$ cat config.mk
export PLATFORM = ihp-sg13g2
export DESIGN_NAME = rx_block_lock
export DESIGN_NICKNAME = d
export VERILOG_FILES = /design/src/rtl/rx_block_lock.sv
export SDC_FILE = /design/constraint.sdc
export NUM_CORES = 1
export LEC_CHECK = 0
export BUFFER_PORTS_ARGS = -buffer_cell sg13g2_buf_2
export CAP_MARGIN = 20
export CORE_MARGIN = 20
export CORE_UTILIZATION = 52
export DETAILED_ROUTE_END_ITERATION = 10
export GPL_ROUTABILITY_DRIVEN = 0
export PLACE_DENSITY_LB_ADDON = 0.25
export RECOVER_POWER = 100
export SLEW_MARGIN = 20
export SYNTH_ARGS = -nofsm -noshare
export SYNTH_HDL_FRONTEND = slang
export SYNTH_SLANG_ARGS = --single-unit
$ cat constraint.sdc
create_clock -name i_clk -period 1.3 [get_ports i_clk]
set_input_delay 0.065 -clock i_clk [delete_from_list [all_inputs] [get_ports i_clk]]
set_output_delay 0.065 -clock i_clk [all_outputs]
set_load 0.02 [all_outputs]
$ cat src/rtl/rx_block_lock.sv
// 64b/66b sync-header block lock: tests header windows, pulses o_slip to realign the gearbox.
// Latency 1 clock from the deciding strobed header; i_header_valid low freezes all state.
module rx_block_lock #(
  parameter int SH_CNT_MAX     = 64,
  parameter int SH_INVALID_MAX = 16,
  parameter int SLIP_WAIT      = 32
) (
  input  logic        i_clk,
  input  logic        i_reset_n,
  input  logic [1:0]  i_header,
  input  logic        i_header_valid,
  output logic        o_slip,
  output logic        o_block_lock,
  output logic [15:0] o_slip_count
);

  localparam int CNT_W  = $clog2(SH_CNT_MAX + 1);
  localparam int INV_W  = $clog2(SH_INVALID_MAX + 1);
  localparam int WAIT_W = $clog2(SLIP_WAIT + 1);

  localparam logic [1:0] ST_LOCK_INIT = 2'd0;
  localparam logic [1:0] ST_TEST_SH   = 2'd1;
  localparam logic [1:0] ST_SLIP_WAIT = 2'd2;

  logic [1:0]        state;
  logic [CNT_W-1:0]  sh_cnt;
  logic [INV_W-1:0]  sh_invalid_cnt;
  logic [WAIT_W-1:0] wait_cnt;

  logic              hdr_bad;
  logic [CNT_W-1:0]  cnt_nxt;
  logic [INV_W-1:0]  inv_nxt;
  logic              slip_hit;
  logic              win_done;

  // 2'b00 and 2'b11 have even parity; both legal sync headers have odd parity.
  assign hdr_bad = ~^i_header;

  always_comb begin
    cnt_nxt  = sh_cnt + 1'b1;
    inv_nxt  = sh_invalid_cnt + {{(INV_W-1){1'b0}}, hdr_bad};
    slip_hit = hdr_bad && (!o_block_lock || (inv_nxt == INV_W'(SH_INVALID_MAX)));
    win_done = (cnt_nxt == CNT_W'(SH_CNT_MAX));
  end

  always_ff @(posedge i_clk or negedge i_reset_n) begin
    if (!i_reset_n) begin
      state          <= ST_LOCK_INIT;
      sh_cnt         <= '0;
      sh_invalid_cnt <= '0;
      wait_cnt       <= '0;
      o_slip         <= 1'b0;
      o_block_lock   <= 1'b0;
      o_slip_count   <= '0;
    end else begin
      o_slip <= 1'b0;
      case (state)
        ST_LOCK_INIT: begin
          state          <= ST_TEST_SH;
          sh_cnt         <= '0;
          sh_invalid_cnt <= '0;
        end
        ST_TEST_SH: begin
          if (i_header_valid) begin
            if (slip_hit) begin
              // Slip outranks a window that completes on the same header.
              state          <= ST_SLIP_WAIT;
              wait_cnt       <= WAIT_W'(SLIP_WAIT);
              sh_cnt         <= '0;
              sh_invalid_cnt <= '0;
              o_slip         <= 1'b1;
              o_block_lock   <= 1'b0;
              if (o_slip_count != 16'hFFFF) begin
                o_slip_count <= o_slip_count + 16'd1;
              end
            end else if (win_done) begin
              sh_cnt         <= '0;
              sh_invalid_cnt <= '0;
              if (inv_nxt == '0) begin
                o_block_lock <= 1'b1;
              end
            end else begin
              sh_cnt         <= cnt_nxt;
              sh_invalid_cnt <= inv_nxt;
            end
          end
        end
        ST_SLIP_WAIT: begin
          if (i_header_valid) begin
            if (wait_cnt <= WAIT_W'(1)) begin
              state          <= ST_TEST_SH;
              wait_cnt       <= '0;
              sh_cnt         <= '0;
              sh_invalid_cnt <= '0;
            end else begin
              wait_cnt <= wait_cnt - 1'b1;
            end
          end
        end
        default: begin
          state <= ST_LOCK_INIT;
        end
      endcase
    end
  end

endmodule
==> results.tsv, run 1 <==
stage	metric	value	unit
run_status	outcome	completed	
power	Leak Pwr	169.9	nW
power	Max VDD drop	6882	µV
placement	hpwl dp	4404	µm
timing	period utilization	93.32	%
detailed_routing	DRC	0	
cells_and_area	Layout Nets	268	
setup_path	Setup CP Type	flop to flop	
timing	Rel. slew slack	89.99	%
detailed_routing	remaining antenna violation count	0	
setup_path	crit-path leading delay family	simple AND/OR/NAND/NOR gates	
timing	Worst Tran Pin Value	250.9	ps
synthesis	FF+latch count, synth	38	
setup_path	Bufs and invs on worst path	0	
power	Net Sw Frac	25.75	%
cells_and_area	diode count	0	
global_routing	global route overflow	0	
floorplanning	I/O pin cnt	23	
clock_tree	H-Tree Depth	3	
clock_tree	hold_buf cts	0	
detailed_routing	detailed-route via count	1613	
floorplanning	die area	15100	µm²
placement	Cell Area, Placed	3912	µm²
setup_path	reg2reg path depth	5	
clock_tree	Skew-Pair Late Insertion Delay	220	ps
synthesis	top cells by area, synth	dfrbpq_1 (52%), a21o_1 (5.0%), o21ai_1 (4.8%), a21oi_1 (3.8%), nand2_1 (3.5%)	
hold_path	Hold Path Class	primary input to async pin	
floorplanning	overall die height	122.9	µm
clock_tree	CTS root buf	buf_4	
setup_path	Worst EP arrival	1320	ps
floorplanning	# Taps	0	
clock_tree	Clock Path Buffers	2	
floorplanning	Die Span X	122.9	µm
floorplanning	placeable core region	6554	µm²
synthesis	Mapped Cells	207	
synthesis	Seq/Total Area, Yosys	52.14	%
synthesis	Post-synth top cells	dfrbpq_1 (38), o21ai_1 (19), nand2_1 (17)	
setup_path	Critical Path RT	1400	ps
floorplanning	std cell rows	21	
timing	# setup viols final	0	
setup_path	CP startpoint kind	flop	
power	Cell Int Power	0.002454	W
clock_tree	cts bufs inserted	9	
detailed_routing	drt first pass iters	4	
timing	Final Max Slew Viols	0	
run	max-cap violations	0	
synthesis	top-count cell post-synth	dfrbpq_1	
detailed_routing	DR WL/cell	21.78	µm
setup_path	Critical Path Sink	o_slip_count[10]$_DFFE_PN0P_	
clock_tree	clk sinks	38	
setup_path	Crit. End Element	flop	
global_routing	largest net degree at the start of global routing	9	
timing	max-fanout violation count	0	
setup_path	Crit. Startpoint	o_slip_count[3]$_DFFE_PN0P_	
setup_path	slowest stage delay, CP	230	ps
timing	final hold violations	0	
synthesis	synth unique cells	29	
setup_path	critical path's slowest cell	and4_1	
synthesis	Warnings, synthesis	1	
timing	post-route minimum period	1213	ps
placement	Port Buffers	22	
synthesis	syn avg cell area	17.25	µm²
global_routing	initial antenna violation count	0	
cells_and_area	# fillers	360	
clock_tree	clock-pin slew of the registers on the worst-case setup and hold paths	40	ps
setup_path	CP Cell Sequence	and4_1 > and4_1 > and4_1 > nand4_1 > xnor2_1	
power	NetSw	0.0008510	W
floorplanning	Initial Util	54.49	%
synthesis	Synth Cell Area	3571	µm²
setup_path	Crit Path Max Fanout	5	
synthesis	ys flop type	dfrbpq_1	
cells_and_area	share of post-route cells with drive strength above 1	8.365	%
cells_and_area	post-route cell area	4070	µm²
global_routing	first-pass GRT wire length	9439	µm
detailed_routing	detailed-route wire length	5729	µm
power	sequential share of power	60.0	%
timing	Worst Skew	7.430	ps
cells_and_area	FF/Latch Area	1862	µm²
detailed_routing	DR iter-0 viols	57	
setup_path	CP dominant cell by count	and4_1	
cells_and_area	Layout area overhead	13.97	%
synthesis	syn nets	212	
setup_path	r2r endpoint	o_slip_count[10]$_DFFE_PN0P_	
cells_and_area	Multi-input gate area	1666	µm²
placement	Placed Instances	249	
global_routing	GRT Total Usage	5.414	%
timing	setup tns final	0	ps
synthesis	cell taking the most area after synthesis	dfrbpq_1	
setup_path	number of cells on the critical path	5	
clock_tree	CTS tree	done	
power	part of the power in the clock network	15.4	%
timing	maximum clock frequency	824.3	MHz
timing	RSZ-0062 raised after global routing	false	
power	part of the power in combinational logic	24.6	%
global_routing	number of global-route vias before repair	1617	
timing	Hold WS	98.56	ps
setup_path	origin of the critical flop-to-flop path	o_slip_count[3]$_DFFE_PN0P_	
cells_and_area	Util after Layout	62.10	%
power	Pwr per Cell Area	812.2	nW/µm²
detailed_routing	Vias/cell	6.133	
synthesis	top cell type's share of synthesized area	52.14	%
setup_path	Reg2Reg Setup Slack	90	ps
cells_and_area	Post-Layout Cell Count	263	
-- per-stage QoR --
stage | total power, W | worst slack [ps]
final | 0.003305 | 86.82
after global routing | 0.003470 | 6.249
after CTS | 0.003316 | 53.33
after detailed placement | 0.002806 | 65.68
after global placement | 0.002789 | 87.25
after floorplan | 0.002541 | 1.227
-- area by class of cell --
cell class                 count  area share (%)
timing repair buffer          47           8.649
sequential                    38           45.74
clock buffer                   9           3.210
clock inverter                 2          0.2675
multi-input combinational    158           40.93
inverter                       9           1.204
-- routing by layer --
layer | global-route usage, % | wire, µm | vias up
Metal2 | 13.16 | 3131 | 711
Metal5 | 0 | 0 | -
Metal4 | 0 | 50 | 0
Metal1 | - | - | 894
Metal3 | 8.999 | 2547 | 8
-- registers in the layout (all words and copies together), names as in the netlist --
signal	cells
o_slip	1
o_slip_count	16
state	2
sh_invalid_cnt	5
wait_cnt	6
o_block_lock	1
sh_cnt	7
-- cell usage in the layout (no fill, tap or decap) --
master	count
a21o_1	14
a21oi_1	14
a21oi_2	1
a221oi_1	2
a22oi_1	3
and2_1	5
and3_1	2
and4_1	5
buf_1	41
buf_2	6
buf_4	9
dfrbpq_1	38
inv_1	11
mux2_1	2
nand2_1	17
nand2_2	1
nand2b_1	10
nand3_1	8
nand3b_1	2
nand4_1	6
nor2_1	8
nor2b_1	5
nor3_1	5
nor3_2	3
nor4_1	9
nor4_2	2
o21ai_1	19
or2_1	2
or3_1	1
or4_1	1
xnor2_1	8
xor2_1	3
-- power groups by stage --
| stage | registers, W | logic (W) | clock network, W |
|---|---|---|---|
| after CTS | 0.00198 | 0.000811 | 0.000524 |
| after global placement | 0.00200 | 0.000792 | 0 |
| after detailed placement | 0.00200 | 0.000807 | 0 |
| after global routing | 0.00200 | 0.000898 | 0.000568 |
| final | 0.00198 | 0.000813 | 0.000511 |
| after floorplan | 0.00204 | 0.000499 | 0 |
-- cells by family after synthesis --
| group | after synthesis | synth area share (%) |
|---|---|---|
| buffers and inverters | 11 | 1.982 |
| multiplexers | 2 | 1.016 |
| AND/OR/NAND/NOR | 92 | 25.05 |
| AO/OA/AOI/OAI | 53 | 15.34 |
| XOR/XNOR | 11 | 4.472 |
| flip-flops | 38 | 52.14 |
-- worst register-to-register path, stage by stage, from the launching register on --
cell and delay (ps):
dfrbpq_1 180, and4_1 190, and4_1 220, and4_1 230
nand4_1 150, xnor2_1 110
-- how the worst min path moves through the flow --
stage                               start                            to  slack, ps  cells after the start
floorplan                       i_reset_n      o_block_lock$_DFFE_PN0P_        160                      0
global placement    sh_cnt[6]$_DFFE_PN0P_         sh_cnt[6]$_DFFE_PN0P_        270                      1
detailed placement  sh_cnt[6]$_DFFE_PN0P_         sh_cnt[6]$_DFFE_PN0P_        270                      1
CTS                             i_reset_n  o_slip_count[13]$_DFFE_PN0P_         40                      1
global route                    i_reset_n  o_slip_count[11]$_DFFE_PN0P_         90                      1
finish                          i_reset_n  o_slip_count[13]$_DFFE_PN0P_        100                      1
-- repair_timing --
action / in CTS / in global routing
setup endpoints to repair: 0 / 10
resized for setup: 0 / 5
setup buffers: 0 / 3
No activity file was read; power rests on OpenSTA's default activity.
==> run 2, diff against run 1 <==
CAP_MARGIN = 25   (was 20)
PLACE_DENSITY = 0.77   (was default)
PLACE_DENSITY_LB_ADDON = default   (was 0.25)
==> run 2 against run 1 <==
Against the previous run:
- global-route usage rose by 0.29 points
- final area rose by 0.18%
- critical path type unchanged
- clock power up 4.7%
- utilization grew 0.11 points
- register-to-register slack got worse by 30 ps
- combinational power up 0.9%
- critical path depth rose by 1
- power is 1.3% higher
- maximum frequency down 2.2%
- largest power group unchanged
==> results.tsv, run 2 (synthesized netlist as in run 1, its figures left out) <==
stage	metric	value	unit
global_routing	GRT Total Usage	5.706	%
power	NetSw	0.0008855	W
floorplanning	I/O pin cnt	23	
floorplanning	overall die height	122.9	µm
timing	Rel. slew slack	89.57	%
setup_path	Crit. End Element	flop	
timing	Final Max Slew Viols	0	
cells_and_area	commonest cells after routing, fill and taps aside	buf_1 (40), dfrbpq_1 (37), o21ai_1 (19), nand2_1 (17), a21oi_1 (15)	
placement	hpwl dp	4559	µm
power	sequential share of power	59.5	%
run	max-cap violations	0	
cells_and_area	Largest register FFs	16	
placement	Cell Area, Placed	3908	µm²
global_routing	initial antenna violation count	0	
clock_tree	H-Tree Depth	3	
detailed_routing	detailed-route via count	1653	
setup_path	Worst EP arrival	1350	ps
power	part of the power in the clock network	16.0	%
power	Cell Int Power	0.002462	W
timing	# setup viols final	0	
floorplanning	Initial Util	54.49	%
floorplanning	die area	15100	µm²
floorplanning	# Taps	0	
setup_path	Setup CP Type	flop to flop	
cells_and_area	share of post-route cells with drive strength above 1	9.848	%
global_routing	number of global-route vias before repair	1672	
detailed_routing	DR iter-0 viols	69	
timing	Worst Skew	4.981	ps
cells_and_area	Biggest register	o_slip_count	
detailed_routing	DRC	0	
detailed_routing	drt first pass iters	4	
detailed_routing	detailed-routed wire length on Metal4	27	µm
detailed_routing	detailed-route wire length	6164	µm
run_status	outcome	completed	
placement	Port Buffers	22	
global_routing	largest net degree at the start of global routing	9	
timing	final hold violations	0	
power	Leak Pwr	170.4	nW
setup_path	CP startpoint kind	flop	
timing	period utilization	95.40	%
timing	maximum clock frequency	806.3	MHz
timing	Worst Tran Pin Value	261.5	ps
clock_tree	Clock Path Buffers	2	
detailed_routing	Vias/cell	6.261	
power	Pwr per Cell Area	821.1	nW/µm²
clock_tree	clk sinks	38	
detailed_routing	Metal2 wire length	3604	µm
detailed_routing	remaining antenna violation count	0	
timing	max-fanout violation count	0	
timing	RSZ-0062 raised after global routing	true	
clock_tree	CTS tree	done	
cells_and_area	post-route cell area	4077	µm²
floorplanning	Die Span X	122.9	µm
cells_and_area	Layout Nets	269	
power	Net Sw Frac	26.45	%
power	Max VDD drop	5445	µV
detailed_routing	DR WL/cell	23.35	µm
clock_tree	CTS root buf	buf_4	
cells_and_area	Layout area overhead	14.18	%
global_routing	first-pass GRT wire length	9792	µm
setup_path	Critical Path RT	1410	ps
cells_and_area	diode count	0	
detailed_routing	Detail Route Metal3 WL	2533	µm
setup_path	Crit Path Max Fanout	6	
cells_and_area	commonest non-fill, non-tap cell in the layout	buf_1	
cells_and_area	top flop regs	o_slip_count x16, sh_cnt x7, wait_cnt x6	
power	part of the power in combinational logic	24.5	%
hold_path	Hold Path Class	primary input to async pin	
floorplanning	placeable core region	6554	µm²
clock_tree	cts bufs inserted	9	
floorplanning	std cell rows	21	
timing	post-route minimum period	1240	ps
global_routing	global route overflow	0	
clock_tree	clock-pin slew of the registers on the worst-case setup and hold paths	40	ps
timing	Hold WS	121.0	ps
clock_tree	Skew-Pair Late Insertion Delay	230	ps
-- run 2: power by group through the flow --
stage / sequential [W] / combinational, W / clock [W]
after global routing: 0.00201 / 0.000897 / 0.000587
after detailed placement: 0.00201 / 0.000810 / 0
final: 0.00199 / 0.000820 / 0.000535
after CTS: 0.00199 / 0.000815 / 0.000544
after floorplan: 0.00204 / 0.000499 / 0
after global placement: 0.00200 / 0.000796 / 0
-- run 2: stage by stage --
stage / power (W) / setup TNS [ps] / instances / worst slack [ps] / util [%]
final: 0.003348 / 0 / 264 / 59.74 / 62.21
after floorplan: 0.002541 / 0 / 207 / 1.227 / -
after global placement: 0.002798 / 0 / 248 / 73.78 / 59.63
after global routing: 0.003498 / -21.29 / 264 / -12.91 / 62.21
after detailed placement: 0.002821 / 0 / 248 / 27.67 / 59.63
after CTS: 0.003351 / 0 / 259 / 17.59 / 61.79
-- run 2: area by class of cell --
cell class | count | area (µm²)
Clock buffer | 9 | 130.6
Clock inverter | 2 | 10.89
Fill cell | 355 | 2477
Inverter | 9 | 48.99
Multi-Input combinational cell | 158 | 1655
Sequential cell | 38 | 1863
Timing Repair Buffer | 48 | 368.3
-- run 2: final timing paths --
path / startpoint / endpoint / slack [ps] / cells past startpoint
max reg2reg: wait_cnt[1]$_DFFE_PN0P_ / sh_cnt[5]$_DFFE_PN0P_ / 60 / 6
min in group i_clk: i_header_valid / wait_cnt[0]$_DFFE_PN0P_ / 120 / 3
min: i_reset_n / o_slip_count[8]$_DFFE_PN0P_ / 120 / 1
max in group asynchronous: i_reset_n / o_slip_count[10]$_DFFE_PN0P_ / 790 / 3
min reg2reg: sh_cnt[6]$_DFFE_PN0P_ / sh_cnt[6]$_DFFE_PN0P_ / 280 / 1
max: wait_cnt[1]$_DFFE_PN0P_ / sh_cnt[5]$_DFFE_PN0P_ / 60 / 6
-- run 2: critical path, stage by stage, from the launching register on --
cell      delay (ps)
dfrbpq_1         210
or4_1            240
o21ai_1          200
nand2_2          110
buf_2            120
nor4_1           140
a21o_1           120
-- run 2: what timing repair did --
| action | 4_1_cts | 5_1_grt |
|---|---|---|
| resized for setup | 0 | 8 |
| setup buffers | 0 | 5 |
| setup endpoints to repair | 0 | 17 |
| hold buffers | 0 | 0 |
-- run 2: metal layers --
layer   GRT usage, %  part of all wire (%)  up-vias
Metal5             0                     0        -
Metal4             0                  0.44        0
Metal3         8.491                    41       12
Metal2         15.20                    58      745
Metal1             -                     -      896
==> run 3, diff against run 2 <==
ABC_AREA = 1   (was default)
CORE_UTILIZATION = 53   (was 52)
PLACE_DENSITY = 0.78   (was 0.77)
==> run 3 against run 2 <==
Against the previous run:
- the run now ends with setup timing unresolved
- die area increased by 1.2%
- area after synthesis increased by 3.8%
- wire length increased by 6.1%
- final area increased by 14%
- critical endpoint is now o_slip_count[8]$_DFFE_PN0P_
==> results.tsv, run 3 <==
stage	metric	value	unit
floorplanning	overall die height	123.6	µm
cells_and_area	top flop regs	o_slip_count x16, sh_cnt x7, wait_cnt x6	
run_status	outcome	complete, but fails checks	
cells_and_area	Post-Layout Cell Count	343	
synthesis	Synth Cell Area	3705	µm²
detailed_routing	remaining antenna violation count	0	
synthesis	cell taking the most area after synthesis	dfrbpq_1	
floorplanning	Initial Util	56.21	%
floorplanning	Die Span X	123.6	µm
power	Pwr per Cell Area	778.0	nW/µm²
floorplanning	std cell rows	21	
floorplanning	I/O pin cnt	23	
clock_tree	clock-pin slew of the registers on the worst-case setup and hold paths	40	ps
cells_and_area	diode count	0	
timing	Final Max Slew Viols	0	
placement	hpwl dp	4777	µm
timing	max-fanout violation count	0	
detailed_routing	DRC	0	
clock_tree	Skew-Pair Late Insertion Delay	230	ps
setup_path	CP startpoint kind	flop	
global_routing	initial antenna violation count	0	
cells_and_area	# fillers	330	
detailed_routing	Vias/cell	5.373	
setup_path	CP dominant cell by count	nor3_2	
synthesis	syn nets	260	
synthesis	top-count cell post-synth	nand2_1	
cells_and_area	commonest cells after routing, fill and taps aside	buf_1 (58), nand2_1 (47), dfrbpq_1 (33), inv_1 (31)	
clock_tree	Clock Path Buffers	2	
synthesis	top cell type's share of synthesized area	50.24	%
hold_path	Hold Path Class	primary input to async pin	
detailed_routing	DR WL/cell	19.06	µm
setup_path	Worst EP arrival	1580	ps
global_routing	largest net degree at the start of global routing	9	
synthesis	Warnings, synthesis	1	
synthesis	Mapped Cells	255	
setup_path	r2r endpoint	o_slip_count[8]$_DFFE_PN0P_	
cells_and_area	Biggest register	o_slip_count	
setup_path	Setup CP Type	flop to flop	
global_routing	number of global-route vias before repair	1823	
detailed_routing	detailed-route via count	1843	
cells_and_area	commonest non-fill, non-tap cell in the layout	buf_1	
setup_path	Crit. End Element	flop	
timing	# setup viols final	24	
synthesis	synth unique cells	20	
run_status	failing checks	setup timing	
power	Max VDD drop	8277	µV
timing	setup tns final	-3165	ps
synthesis	top cells by area, synth	dfrbpq_1 (50%), nand2_1 (12%), nor2_1 (5.3%), nand3_1 (5.1%), o21ai_1 (5.1%)	
setup_path	critical path's slowest cell	dfrbpq_2	
power	Power Total	0.003607	W
detailed_routing	DR iter-0 viols	81	
timing	Worst Tran Pin Value	229.6	ps
cells_and_area	Util after Layout	70.33	%
clock_tree	H-Tree Depth	3	
placement	Port Buffers	22	
timing	maximum clock frequency	676.1	MHz
clock_tree	cts bufs inserted	9	
global_routing	global route overflow	0	
timing	Worst Skew	9.688	ps
synthesis	ys flop type	dfrbpq_1	
setup_path	Reg2Reg Setup Slack	-180	ps
timing	post-route minimum period	1479	ps
floorplanning	die area	15280	µm²
clock_tree	CTS root buf	buf_4	
cells_and_area	Layout area overhead	25.12	%
clock_tree	hold_buf cts	0	
global_routing	first-pass GRT wire length	10590	µm
cells_and_area	share of post-route cells with drive strength above 1	22.16	%
setup_path	Crit Path Max Fanout	7	
setup_path	origin of the critical flop-to-flop path	o_slip_count[1]$_DFFE_PN0P_	
timing	final worst setup slack	-179.2	ps
synthesis	FF+latch count, synth	38	
setup_path	reg2reg path depth	11	
placement	Placed Instances	315	
synthesis	Seq/Total Area, Yosys	50.24	%
clock_tree	CTS tree	done	
timing	Rel. slew slack	90.84	%
run	max-cap violations	0	
power	Leak Pwr	146.3	nW
timing	Hold WS	83.86	ps
setup_path	CP Cell Sequence	nand2_2 > nor3_2 > nand4_1 > nor3_2 > nand3_1 > nor3_2 > nand3_1 > nand2_2 > buf_4 > nand2_1 > nand2_1	
floorplanning	placeable core region	6592	µm²
clock_tree	clk sinks	38	
synthesis	Post-synth top cells	nand2_1 (60), dfrbpq_1 (38), inv_1 (30)	
global_routing	GRT Total Usage	6.078	%
timing	period utilization	113.8	%
timing	final hold violations	0	
floorplanning	# Taps	0	
timing	RSZ-0062 raised after global routing	true	
cells_and_area	Layout Nets	343	
cells_and_area	Largest register FFs	16	
setup_path	slowest stage delay, CP	200	ps
detailed_routing	detailed-route wire length	6538	µm
setup_path	Critical Path RT	1400	ps
synthesis	syn avg cell area	14.53	µm²
detailed_routing	drt first pass iters	4	
run 3: cell types whose count changed after synthesis, sizes merged, moves of 8 or more:
cell    before  now
a21o        14    1
nand2b      10    2
nand3        8   21
nor2         8   27
inv          9   31
nor4        11    0
nand2       18   63
run 3: power breakdown:
group / total [W] / internal (W) / switching, W
clock: 0.000577 / 0.000301 / 0.000276
sequential: 0.00198 / 0.00188 / 0.000105
combinational: 0.00104 / 0.000456 / 0.000588
total: 0.00361 / 0.00264 / 0.000969
run 3: through the flow:
| stage | setup slack, ps | cell area, µm² |
|---|---|---|
| final | -179.2 | 4636 |
| after global routing | -283.0 | 4636 |
| after CTS | -143.7 | 4458 |
| after detailed placement | -213.7 | 4202 |
| after global placement | -105.8 | 4202 |
| after floorplan | -334.4 | 3716 |
run 3: worst max path at each step:
stage	startpoint	endpoint	slack (ps)	cells after the start
6_report	o_slip_count[1]$_DFFE_PN0P_	o_slip_count[8]$_DFFE_PN0P_	-180	11
5_1_grt	o_slip_count[1]$_DFFE_PN0P_	o_slip_count[5]$_DFFE_PN0P_	-280	11
4_1_cts	o_slip_count[1]$_DFFE_PN0P_	o_slip_count[8]$_DFFE_PN0P_	-140	11
3_5_place_dp	o_slip_count[1]$_DFFE_PN0P_	o_slip_count[5]$_DFFE_PN0P_	-210	11
3_3_place_gp	o_slip_count[1]$_DFFE_PN0P_	o_slip_count[3]$_DFFE_PN0P_	-110	10
2_1_floorplan	o_slip_count[0]$_DFFE_PN0P_	o_slip_count[4]$_DFFE_PN0P_	-330	12
run 3: worst max-delay path, delay by kind of cell (launching register included):
| family | cells | cell delay (ps) |
|---|---|---|
| and+or+nand+nor | 10 | 1060 |
| buffers and inverters | 1 | 110 |
| DFF | 1 | 200 |
run 3: cell families (layout without fill, tap and decap cells):
kind of cell,Yosys count,after routing,synth area share (%)
flip-flops,38,38,50.24
buffers and inverters,36,124,6.415
AND/OR/NAND/NOR,134,134,29.38
XOR/XNOR,16,16,6.268
AO/OA/AOI/OAI,31,31,7.689
run 3: final cells by class:
| type | count | area (µm²) | area share (%) |
|---|---|---|---|
| clock buffers | 14 | 166.9 | 3.601 |
| multi-input cells | 181 | 1729 | 37.30 |
| flip-flops and latches | 38 | 1871 | 40.35 |
| clock inverters | 2 | 10.89 | 0.2348 |
| inverters | 31 | 172.4 | 3.718 |
| repair buffers | 77 | 685.8 | 14.79 |
run 3: repair_timing:
action,in CTS,in global routing
gates cloned,0,0
pin swaps,7,14
resized for setup,11,32
endpoints found under the setup margin,28,38
setup buffers,6,11
run 3: metal layers:
metal   part of all wire [%]  wire [µm]  GRT usage [%]
Metal2                    59       3826          16.74
Metal5                     0          0              0
Metal3                    39       2534          8.612
Metal4                   2.7        177              0
